==> config.mk <==
export PLATFORM = asap7
export DESIGN_NAME = muldiv_unit
export DESIGN_NICKNAME = d
export VERILOG_FILES = /design/src/rtl/muldiv_unit.sv
export SDC_FILE = /design/constraint.sdc
export NUM_CORES = 1
export LEC_CHECK = 0
export ABC_AREA = 1
export BUFFER_PORTS_ARGS = -buffer_cell BUFx4_ASAP7_75t_R
export CAP_MARGIN = 20
export CORE_MARGIN = 2
export CORE_UTILIZATION = 56
export CORNER = TC
export CTS_BUF_LIST = BUFx4_ASAP7_75t_R BUFx8_ASAP7_75t_R BUFx16f_ASAP7_75t_R
export CTS_CLUSTER_DIAMETER = 8
export DETAILED_ROUTE_END_ITERATION = 12
export GPL_TIMING_DRIVEN = 0
export PLACE_DENSITY = 0.85
export SKIP_LAST_GASP = 1
export SYNTH_ARGS = -nofsm -noshare
export SYNTH_HDL_FRONTEND = slang
export SYNTH_SLANG_ARGS = --single-unit
==> constraint.sdc <==
# times in ps, capacitances in fF
create_clock -name clk -period 590 [get_ports clk]
set_input_delay 118 -clock clk [delete_from_list [all_inputs] [get_ports clk]]
set_output_delay 118 -clock clk [all_outputs]
set_load 5 [all_outputs]
==> src/rtl/muldiv_unit.sv <==
// muldiv_unit: 32-bit multiply/divide unit with HI/LO registers (MIPS-style).
// Iterative radix-2 datapath: shift-add multiply, restoring divide, with
// signs stripped at start and restored in a final FIX cycle.
// Optional build macro MULDIV_FAST_MUL_EN: multiplies use a combinational
// 32x32 multiplier and skip the CALC phase (IDLE -> FIX).
module muldiv_unit (
    input  logic        clk,
    input  logic        reset,
    input  logic        start,
    input  logic [1:0]  op,
    input  logic [31:0] a,
    input  logic [31:0] b,
    input  logic        mthi,
    input  logic        mtlo,
    input  logic [31:0] wdata,
    output logic        busy,
    output logic        done,
    output logic [31:0] hi,
    output logic [31:0] lo
);

    typedef enum logic [1:0] {
        IDLE = 2'd0,
        CALC = 2'd1,
        FIX  = 2'd2
    } state_t;

    state_t      state_q, state_d;
    logic [5:0]  cnt_q, cnt_d;
    logic [1:0]  op_q, op_d;
    logic        sa_q, sa_d;
    logic        sb_q, sb_d;
    logic [63:0] acc_q, acc_d;
    logic [31:0] opb_q, opb_d;
    logic        done_q, done_d;
    logic [31:0] hi_q, hi_d;
    logic [31:0] lo_q, lo_d;

    logic        a_neg, b_neg;
    logic [31:0] abs_a, abs_b;
    logic [32:0] mul_sum;
    logic [63:0] mul_step;
    logic [32:0] div_shift;
    logic        div_ge;
    logic [31:0] div_rem;
    logic [63:0] div_step;
    logic [63:0] prod_fix;
    logic [31:0] quot_fix;
    logic [31:0] rem_fix;

    // Operand magnitudes and one radix-2 step of each algorithm.
    // acc holds {P_hi, P_lo} for multiply and {remainder, quotient} for divide.
    always_comb begin
        a_neg     = ~op[0] & a[31];
        b_neg     = ~op[0] & b[31];
        abs_a     = a_neg ? -a : a;
        abs_b     = b_neg ? -b : b;
        mul_sum   = {1'b0, acc_q[63:32]} + (acc_q[0] ? {1'b0, opb_q} : 33'd0);
        mul_step  = {mul_sum, acc_q[31:1]};
        div_shift = {acc_q[63:32], acc_q[31]};
        div_ge    = div_shift >= {1'b0, opb_q};
        div_rem   = div_ge ? 32'(div_shift - {1'b0, opb_q}) : div_shift[31:0];
        div_step  = {div_rem, acc_q[30:0], div_ge};
        prod_fix  = (sa_q ^ sb_q) ? -acc_q : acc_q;
        // A zero divisor yields an all-ones quotient regardless of signs.
        quot_fix  = (opb_q == '0) ? '1
                  : ((sa_q ^ sb_q) ? -acc_q[31:0] : acc_q[31:0]);
        rem_fix   = sa_q ? -acc_q[63:32] : acc_q[63:32];
    end

    // Next-state, datapath and HI/LO update logic.
    always_comb begin
        state_d = state_q;
        cnt_d   = cnt_q;
        op_d    = op_q;
        sa_d    = sa_q;
        sb_d    = sb_q;
        acc_d   = acc_q;
        opb_d   = opb_q;
        hi_d    = hi_q;
        lo_d    = lo_q;
        done_d  = 1'b0;
        case (state_q)
            IDLE: begin
                if (start) begin
                    op_d    = op;
                    sa_d    = a_neg;
                    sb_d    = b_neg;
                    cnt_d   = '0;
                    state_d = CALC;
                    if (op[1]) begin
                        acc_d = {32'd0, abs_a};
                        opb_d = abs_b;
                    end else begin
`ifdef MULDIV_FAST_MUL_EN
                        acc_d   = {32'd0, abs_a} * {32'd0, abs_b};
                        opb_d   = abs_b;
                        state_d = FIX;
`else
                        acc_d = {32'd0, abs_b};
                        opb_d = abs_a;
`endif
                    end
                end else begin
                    if (mthi) hi_d = wdata;
                    if (mtlo) lo_d = wdata;
                end
            end
            CALC: begin
                acc_d = op_q[1] ? div_step : mul_step;
                cnt_d = cnt_q + 6'd1;
                if (cnt_q == 6'd31) state_d = FIX;
            end
            FIX: begin
                state_d = IDLE;
                done_d  = 1'b1;
                if (op_q[1]) begin
                    hi_d = rem_fix;
                    lo_d = quot_fix;
                end else begin
                    {hi_d, lo_d} = prod_fix;
                end
            end
            default: state_d = IDLE;
        endcase
    end

    // State and datapath registers, cleared asynchronously.
    always_ff @(posedge clk or posedge reset) begin
        if (reset) begin
            state_q <= IDLE;
            cnt_q   <= '0;
            op_q    <= '0;
            sa_q    <= 1'b0;
            sb_q    <= 1'b0;
            acc_q   <= '0;
            opb_q   <= '0;
            done_q  <= 1'b0;
            hi_q    <= '0;
            lo_q    <= '0;
        end else begin
            state_q <= state_d;
            cnt_q   <= cnt_d;
            op_q    <= op_d;
            sa_q    <= sa_d;
            sb_q    <= sb_d;
            acc_q   <= acc_d;
            opb_q   <= opb_d;
            done_q  <= done_d;
            hi_q    <= hi_d;
            lo_q    <= lo_d;
        end
    end

    assign busy = (state_q != IDLE);
    assign done = done_q;
    assign hi   = hi_q;
    assign lo   = lo_q;

endmodule

==> flow_summary.yaml, run 1 <==
run_status:
  status: "finished, final reports clean"
placement:
  port_buffers: 168
  pre_cts_ws_ps: 119
  dp_hpwl_mm: 7.79
  dp.cells: 3286
  place_area_um2: 342
  gp_congestion: 0.715
timing:
  worst_hold_slack_ps: 39.3
  min_period_ps: 446
  setup-tns-final_ps: 0
  clock_skew_ps: 9.82
  hold_violations: 0
  worstMarginPinSlew_ps: 113
  setup_ws_ps: 144
  setup_viol: 0
  finalMaxSlewViolations: 0
  period_share_pct: 75.6
  rsz0062_at_grt: "no"
  slew_headroom_pct: 64.8
  timing.fmax_mhz: 2240
finish:
  area_growth_pct: 12.4
  diodes: 0
  drive_gt1_share_pct: 24.4
  final_core_util_pct: 64.0
  final_common_cell: "INVx1"
  fin_nets: 3238
  final_cell_mix: "INVx1 (380), AO21x1 (311), OAI21x1 (303)"
  post-route-cell-area_um2: 349
  final_cells: 3318
clock_network:
  clk_latency_ps: 85
  cts_sinks: 172
  clockBufferDepth: 2
  cts_tree: "built"
  postCtsSetupRepairBufs: 0
  cts-root-buf: "BUFx8"
  hold_buffers: 0
  cts_resized: 0
  cts_buffers: 17
  htreeDepth: 4
  clk_pin_slew_ps: 14
detailed_routing:
  initialDrtViolationCount: 602
  drc: 0
  via_per_inst: 7.97
  route.m3.wl_mm: 4.33
  firstDrtPassIters: 6
  post_drt_wl_per_cell_um: 2.73
  antenna_left: 0
  wl_mm: 9.07
  wl_m4_mm: 1.54
  vias: 26400
  wirelength_m2_mm: 2.74
floorplanning:
  ios: 169
  die_height_um: 27.6
  rows: 86
  dieArea_um2: 759
  start_util_pct: 57.0
  core-area_um2: 545
  die_w_um: 27.6
global_routing:
  m4_usage_pct: 4.30
  grt_max_degree: 62
  top_usage_layer: "M2"
  grt_pass1_vias: 23400
  grt_overflow: 0
  grt_use_m3_pct: 28.3
  grt_pass1_wl_mm: 13.4
  track_usage_pct: 14.0
  gr-usage-m2_pct: 31.0
worst_setup_path:
  crit_path_end_kind: "flip-flop"
  r2r.worst_path.cells: 12
  cp_slowest_cell: "DFFASRHQNx1"
  r2r_slack_ps: 144
  cp_max_fo: 8
  crit_arrival_ps: 507
  crit_type: "reg2reg"
  cp.required_ps: 651
  max_stage_delay_ps: 71
  crit_path_start_kind: "flip-flop"
  crit-reg2reg-launch: "acc_q[32]"
  path_cells: "BUFx3 -> INVx3 -> NAND2x1 -> FAx1 -> AOI211x1 -> NOR2x1 -> AND3x1 -> OAI21x1 -> AO21x1 -> AOI21x1 -> AOI21x1 -> OAI21x1"
  r2r-end: "acc_q[59]"
yosys:
  synth_xor_area_share_pct: 7.76
  synth_top_area_share_pct: 21.0
  ys_warn_count: 1
  syn_area_um2: 311
  syn_inst: 2772
  synth_top_area_cell: "DFFASRHQNx1"
  synthAdderAreaFrac_pct: 0.300
  synth_simple_gate_area_share_pct: 29.2
  synth.area.top_cells: "DFFASRHQNx1 (21%), OAI21x1 (11%), AO21x1 (8.8%), NAND2x1 (8.4%), NOR2x1 (8.1%)"
  synth_cell_types: 44
  synth_comb_area_leader: "compound AO/OA/AOI/OAI gates"
  yosysSeqAreaShare_pct: 21.0
  avgSynthCellArea_um2: 0.112
  ys_ff_latch: 172
  synth_compound_area_share_pct: 32.0
pwr:
  total_power_mw: 5.52
  p_leak_nw: 256
  ir_worst_vdd_mv: 5.86
  power_density_mw_per_mm2: 15800
worst_hold_path:
  hp-class: "in2async"
job:
  maxCapViolCount: 0
-- how the worst max path moves through the flow --
stage	cells after the start	from	endpoint	slack, ps
5_1_grt	13	acc_q[0]	acc_q[59]	134
3_5_place_dp	10	a[31]	acc_q[8]	119
4_1_cts	13	acc_q[0]	acc_q[59]	151
6_report	12	acc_q[32]	acc_q[59]	144
3_3_place_gp	2	reset	opb_q[15]	-158
2_1_floorplan	1	reset	acc_q[0]	3
-- state kept, by name (all words and copies together), names as in the netlist --
name / count
acc_q: 64
hi: 32
lo: 32
opb_q: 32
cnt_q: 6
state_q: 2
done: 1
op_q: 1
sa_q: 1
sb_q: 1
-- cell type report --
cell class	instances	area, um^2
repair buffers	171	18.5
plain buffers	148	12.6
clock inverters	11	1.66
well taps	172	5.02
fillers	2735	196
multi-input cells	2057	215
clock buffers	21	5.86
flip-flops and latches	172	65.2
tie cells	172	7.52
inverters	394	17.5
-- logic make-up after synthesis --
family	Yosys count
buffers and inverters	542
AO/OA/AOI/OAI	927
AND/OR/NAND/NOR	974
XOR/XNOR	150
flip-flops	172
other	1
adder cells (fa/ha/maj)	6
-- critical path: cells and delay by family, from the launching register on --
kind	cells	cell delay [ps]
AND/OR/NAND/NOR	3	108
flip-flops	1	71
adder cells (fa/ha/maj)	1	37
buffers and inverters	2	60
AO/OA/AOI/OAI	6	142
-- synth_stat cells, drive strengths merged --
| cell | instances |
|---|---|
| AND2 | 128 |
| AND3 | 79 |
| AND4 | 27 |
| AND5 | 5 |
| AO21 | 312 |
| AO211 | 1 |
| AO22 | 3 |
| AO221 | 18 |
| AO32 | 3 |
| AOI21 | 160 |
| AOI211 | 5 |
| AOI22 | 19 |
| BUF | 148 |
| DFFASRHQN | 172 |
| FA | 2 |
| INV | 394 |
| MAJ | 4 |
| NAND2 | 312 |
| NAND3 | 38 |
| NOR2 | 290 |
| NOR3 | 15 |
| OA21 | 93 |
| OA22 | 3 |
| OAI21 | 303 |
| OAI22 | 7 |
| OR2 | 10 |
| OR3 | 54 |
| OR4 | 14 |
| OR5 | 2 |
| TIEHI | 1 |
| XNOR2 | 40 |
| XOR2 | 110 |
-- layer usage --
metal / share of wire (%) / vias up
M5: 4.4 / 22
M1: - / 9625
M4: 17 / 280
M6: 0.47 / 4
M2: 30 / 13900
M3: 48 / 2568
M7: 0.15 / -
-- power breakdown --
part | switching [mW] | leakage [nW] | total, mW | internal (mW)
combinational | 2.55 | 216 | 4.35 | 1.80
sequential | 0.186 | 30.1 | 0.800 | 0.613
clock | 0.155 | 10.4 | 0.374 | 0.219
total | 2.89 | 256 | 5.52 | 2.64
Note: power is estimated with default switching activity, not from simulation.
==> run 2: changes to the inputs <==
==> constraint.sdc (replaced) <==
# times in ps, capacitances in fF
create_clock -name clk -period 370 [get_ports clk]
set_input_delay 74 -clock clk [delete_from_list [all_inputs] [get_ports clk]]
set_output_delay 74 -clock clk [all_outputs]
set_load 5 [all_outputs]
==> flow_summary.yaml, run 2 (synthesized netlist as in run 1, its figures left out) <==
placement:
  port_buffers: 168
  gp_congestion: 0.736
  dp_hpwl_mm: 7.81
floorplanning:
  core-area_um2: 545
  die_height_um: 27.6
  start_util_pct: 57.0
  ios: 169
  rows: 86
  dieArea_um2: 759
  die_w_um: 27.6
timing:
  finalMaxSlewViolations: 0
  clock_skew_ps: 9.16
  setup_ws_ps: -45.5
  hold_violations: 0
  setup_viol: 34
  min_period_ps: 416
  period_share_pct: 112
  worstMarginPinSlew_ps: 112
  rsz0062_at_grt: "yes"
  slew_headroom_pct: 65.1
  worst_hold_slack_ps: 5.71
  timing.fmax_mhz: 2410
finish:
  diodes: 0
  final_common_cell: "INVx1"
  fin_nets: 3453
  regMostFlops: "acc_q"
  final_cell_mix: "INVx1 (358), OAI21x1 (303), AO21x1 (301)"
  area_growth_pct: 21.5
  largest_reg_flops: 64
  drive_gt1_share_pct: 33.0
  fillers: 2352
worst_setup_path:
  crit-reg2reg-launch: "acc_q[0]"
  critPathLaunch: "acc_q[0]"
  cp_max_fo: 10
  cp.required_ps: 428
  crit_path_end_kind: "flip-flop"
  cp_slowest_cell: "DFFASRHQNx1"
  crit_path_start_kind: "flip-flop"
  path_cells: "BUFx6f -> BUFx12f -> OR3x1 -> NAND2x2 -> NOR2x1 -> AND2x2 -> INVx2 -> NOR2x1 -> AND2x2 -> NAND2x1 -> NAND3x1 -> AOI21x1 -> AOI21x1 -> OAI21x1"
  crit_arrival_ps: 474
  crit_type: "reg2reg"
  max_stage_delay_ps: 61
global_routing:
  grt_max_degree: 76
  grt_pass1_wl_mm: 14.4
  track_usage_pct: 15.2
  grt_pass1_vias: 25000
  grt_overflow: 0
detailed_routing:
  via_per_inst: 8.20
  drc: 0
  initialDrtViolationCount: 760
  antenna_left: 0
  wl_mm: 10.4
  firstDrtPassIters: 5
  vias: 29000
  post_drt_wl_per_cell_um: 2.94
clock_network:
  clk_pin_slew_ps: 15
  htreeDepth: 4
  cts_sinks: 172
  cts_buffers: 17
  clockBufferDepth: 2
  cts-root-buf: "BUFx8"
  cts_tree: "built"
  hold_buffers: 0
  clk_latency_ps: 86
pwr:
  total_power_mw: 10.0
  power_density_mw_per_mm2: 26600
  ir_worst_vdd_mv: 9.85
  p_leak_nw: 296
run_status:
  violations: "negative setup slack"
  status: "finished with violations"
job:
  maxCapViolCount: 0
worst_hold_path:
  hp-class: "in2async"
## run 2: final cells by class
cell class / instances / area [um^2] / area share [%]
tap: 172 / 5.02 / 1.33
tie: 172 / 7.52 / 1.99
multi-input combinational: 2058 / 221 / 58.6
sequential: 172 / 65.2 / 17.3
inverter: 394 / 17.9 / 4.73
timing repair buffer: 386 / 38.1 / 10.1
clock inverter: 13 / 2.48 / 0.656
clock buffer: 19 / 5.66 / 1.50
buffer: 147 / 14.3 / 3.79
## run 2: report_power, final
group	total, mW	switching (mW)	internal (mW)
registers	1.21	0.230	0.977
clock network	0.619	0.272	0.348
logic	8.22	4.66	3.56
total	10.0	5.16	4.88
## run 2: timing repair
action | CTS | global route
endpoints found under the setup margin | 78 | 64
pin swaps | 89 | 89
gates resized for setup | 120 | 58
gates cloned | 4 | 3
setup buffers | 149 | 64
## run 2: critical path, delay by kind of cell, from the launching register on
family | cells | cell delay, ps
DFF | 1 | 60
and+or+nand+nor | 8 | 202
AOI/OAI and AO/OA | 3 | 48
buffers and inverters | 3 | 68
## run 2: worst paths after layout
check | end | slack [ps] | cells after the start
worst max-delay path | acc_q[57] | -46 | 14
worst min-delay path | hi[14] | 6 | 2
worst max register to register | acc_q[57] | -46 | 14
worst min register to register | lo[22] | 56 | 1
max in group asynchronous | opb_q[20] | 179 | 4
min in group clk | opb_q[0] | 28 | 2
## run 2: layer usage
layer  GRT usage, %  vias up  wire [um]
M3             30.0     3328       4810
M1                -    10100          -
M4             6.11      615       1900
M6           0.0160       24         51
M5             6.80       69        754
M2             31.3    14900       2800
M7            0.336        -         79
## run 2: metrics by stage
step | area (um^2) | worst slack, ps | TNS [ps] | util, % | std cells
after global routing | 378 | -48.4 | -1283 | 69.2 | 3533
final | 378 | -45.5 | -1135 | 69.2 | 3533
after detailed placement | 342 | -74.4 | -3961 | 62.8 | 3285
after CTS | 369 | -25.8 | -633 | 67.7 | 3469
after global placement | 341 | -66.8 | -7132 | 62.6 | 3283
after floorplan | 319 | -12.1 | -45.5 | - | 2943
==> run 3: changes to the inputs <==
--- a/config.mk
+++ b/config.mk
@@ -9,13 +9,13 @@
 export BUFFER_PORTS_ARGS = -buffer_cell BUFx4_ASAP7_75t_R
 export CAP_MARGIN = 20
 export CORE_MARGIN = 2
-export CORE_UTILIZATION = 56
+export CORE_UTILIZATION = 45
 export CORNER = TC
 export CTS_BUF_LIST = BUFx4_ASAP7_75t_R BUFx8_ASAP7_75t_R BUFx16f_ASAP7_75t_R
 export CTS_CLUSTER_DIAMETER = 8
 export DETAILED_ROUTE_END_ITERATION = 12
 export GPL_TIMING_DRIVEN = 0
-export PLACE_DENSITY = 0.85
+export PLACE_DENSITY = 0.69
 export SKIP_LAST_GASP = 1
 export SYNTH_ARGS = -nofsm -noshare
 export SYNTH_HDL_FRONTEND = slang
==> constraint.sdc (replaced) <==
# times in ps, capacitances in fF
create_clock -name clk -period 508 [get_ports clk]
set_input_delay 101.6 -clock clk [delete_from_list [all_inputs] [get_ports clk]]
set_output_delay 101.6 -clock clk [all_outputs]
set_load 5 [all_outputs]
==> flow_summary.yaml, run 3 (synthesized netlist as in run 1, its figures left out) <==
run_status:
  status: "finished, final reports clean"
placement:
  place_area_um2: 343
  port_buffers: 168
  gp_congestion: 0.659
  dp_hpwl_mm: 8.22
  pre_cts_ws_ps: 53.1
  dp.cells: 3354
timing:
  min_period_ps: 448
  finalMaxSlewViolations: 0
  period_share_pct: 88.3
  setup_viol: 0
  worst_hold_slack_ps: 40.0
  hold_violations: 0
  slew_headroom_pct: 50.2
  worstMarginPinSlew_ps: 159
  setup-tns-final_ps: 0
  timing.fmax_mhz: 2230
  clock_skew_ps: 9.68
  rsz0062_at_grt: "no"
  setup_ws_ps: 59.7
global_routing:
  grt_overflow: 0
  grt_max_degree: 61
  track_usage_pct: 12.2
  grt_pass1_vias: 22900
  grt_pass1_wl_mm: 13.9
floorplanning:
  die_height_um: 30.3
  core-area_um2: 679
  ios: 169
  dieArea_um2: 917
  die_w_um: 30.3
  rows: 96
  start_util_pct: 45.8
worst_setup_path:
  path_cells: "INVx1 -> NOR2x1 -> NOR2x1 -> NAND2x1 -> NOR2x1 -> AND2x2 -> OAI21x1 -> NAND2x1 -> BUFx6f -> BUFx6f -> AOI211x1 -> OAI22x1"
  cp_common_cell: "NOR2x1"
  crit_type: "reg2reg"
  crit-reg2reg-launch: "opb_q[26]"
  cp_max_fo: 10
  cp_slowest_cell: "DFFASRHQNx1"
  max_stage_delay_ps: 90
  cp_top_family: "simple AND/OR/NAND/NOR gates"
  cp.required_ps: 565
  crit_path_end_kind: "flip-flop"
  crit_arrival_ps: 505
  path_buf_inv: 3
  r2r_slack_ps: 60
  cp_num_cells: 12
  critPathLaunch: "opb_q[26]"
  r2r.worst_path.cells: 12
  crit_path_start_kind: "flip-flop"
clock_network:
  clockBufferDepth: 2
  cts_tree: "built"
  clk_pin_slew_ps: 17
  cts_sinks: 172
  hold_buffers: 0
  cts_buffers: 17
  postCtsSetupRepairBufs: 0
  clk_latency_ps: 86
  cts_resized: 0
  htreeDepth: 4
  cts-root-buf: "BUFx8"
finish:
  area_growth_pct: 13.0
  drive_gt1_share_pct: 24.4
  diodes: 0
  fillers: 3638
  regMostFlops: "acc_q"
  fin_nets: 3237
  final_cell_mix: "INVx1 (380), AO21x1 (311), OAI21x1 (303)"
  final_common_cell: "INVx1"
  final_cells: 3386
  final_core_util_pct: 51.7
  largest_reg_flops: 64
  post-route-cell-area_um2: 351
detailed_routing:
  initialDrtViolationCount: 504
  via_per_inst: 7.75
  wl_mm: 9.54
  firstDrtPassIters: 4
  post_drt_wl_per_cell_um: 2.82
  drc: 0
  vias: 26200
  antenna_left: 0
pwr:
  combPwrFrac_pct: 78.6
  p_sw_share_pct: 52.6
  power_density_mw_per_mm2: 18300
  p_leak_nw: 256
  ir_worst_vdd_mv: 6.35
  p_sw_mw: 3.39
  seq_power_share_pct: 14.4
  clockPowerShare_pct: 6.9
  total_power_mw: 6.44
  p_int_mw: 3.06
worst_hold_path:
  hp-class: "in2async"
job:
  maxCapViolCount: 0
[run 3: cell types whose count changed in the layout (fill, tap and decap cells not counted), moves of 14 or more]
cell,change
BUFx3,-186
BUFx6f,-32
INVx1,+22
INVx2,-20
NAND2x1,+37
NAND2x2,-37
NOR2x1,+32
NOR2x2,-32
OR3x1,+14
OR3x2,-14
[run 3: per-layer routing]
metal  GRT usage, %  wire length [um]
M2             28.1              3330
M3             24.3              4560
M4             4.03              1330
M5             2.84               313
M6                0                 3
M7                0                 0
[run 3: path summary, 6_finish.rpt]
kind	to
worst max-delay path	acc_q[36]
worst min-delay path	hi[21]
worst max register to register	acc_q[36]
worst min register to register	lo[6]
max in group asynchronous	acc_q[40]
min in group clk	opb_q[0]
[run 3: final cells by class]
cell class / count / area (um^2) / area share [%]
Tie cell: 172 / 7.52 / 2.14
Inverter: 394 / 17.5 / 4.98
Tap cell: 241 / 7.03 / 2.00
Sequential cell: 172 / 65.2 / 18.6
Multi-Input combinational cell: 2057 / 215 / 61.4
Buffer: 148 / 12.6 / 3.58
Clock inverter: 14 / 2.35 / 0.669
Timing Repair Buffer: 170 / 18.0 / 5.13
Clock buffer: 18 / 5.48 / 1.56
[run 3: worst register-to-register path, stage delays in order, from the launching register on]
cell,delay (ps)
DFFASRHQNx1,90
INVx1,37
NOR2x1,23
NOR2x1,32
NAND2x1,28
NOR2x1,29
AND2x2,28
OAI21x1,21
NAND2x1,24
BUFx6f,27
BUFx6f,30
AOI211x1,30
OAI22x1,18
[run 3: power by group through the flow]
stage,clock (mW),combinational [mW],sequential (mW)
finish,0.447,5.07,0.929
global route,0.463,5.24,0.938
CTS,0.448,5.02,0.924
detailed placement,0,5.01,0.933
global placement,0,4.96,0.932
floorplan,0,4.25,0.878
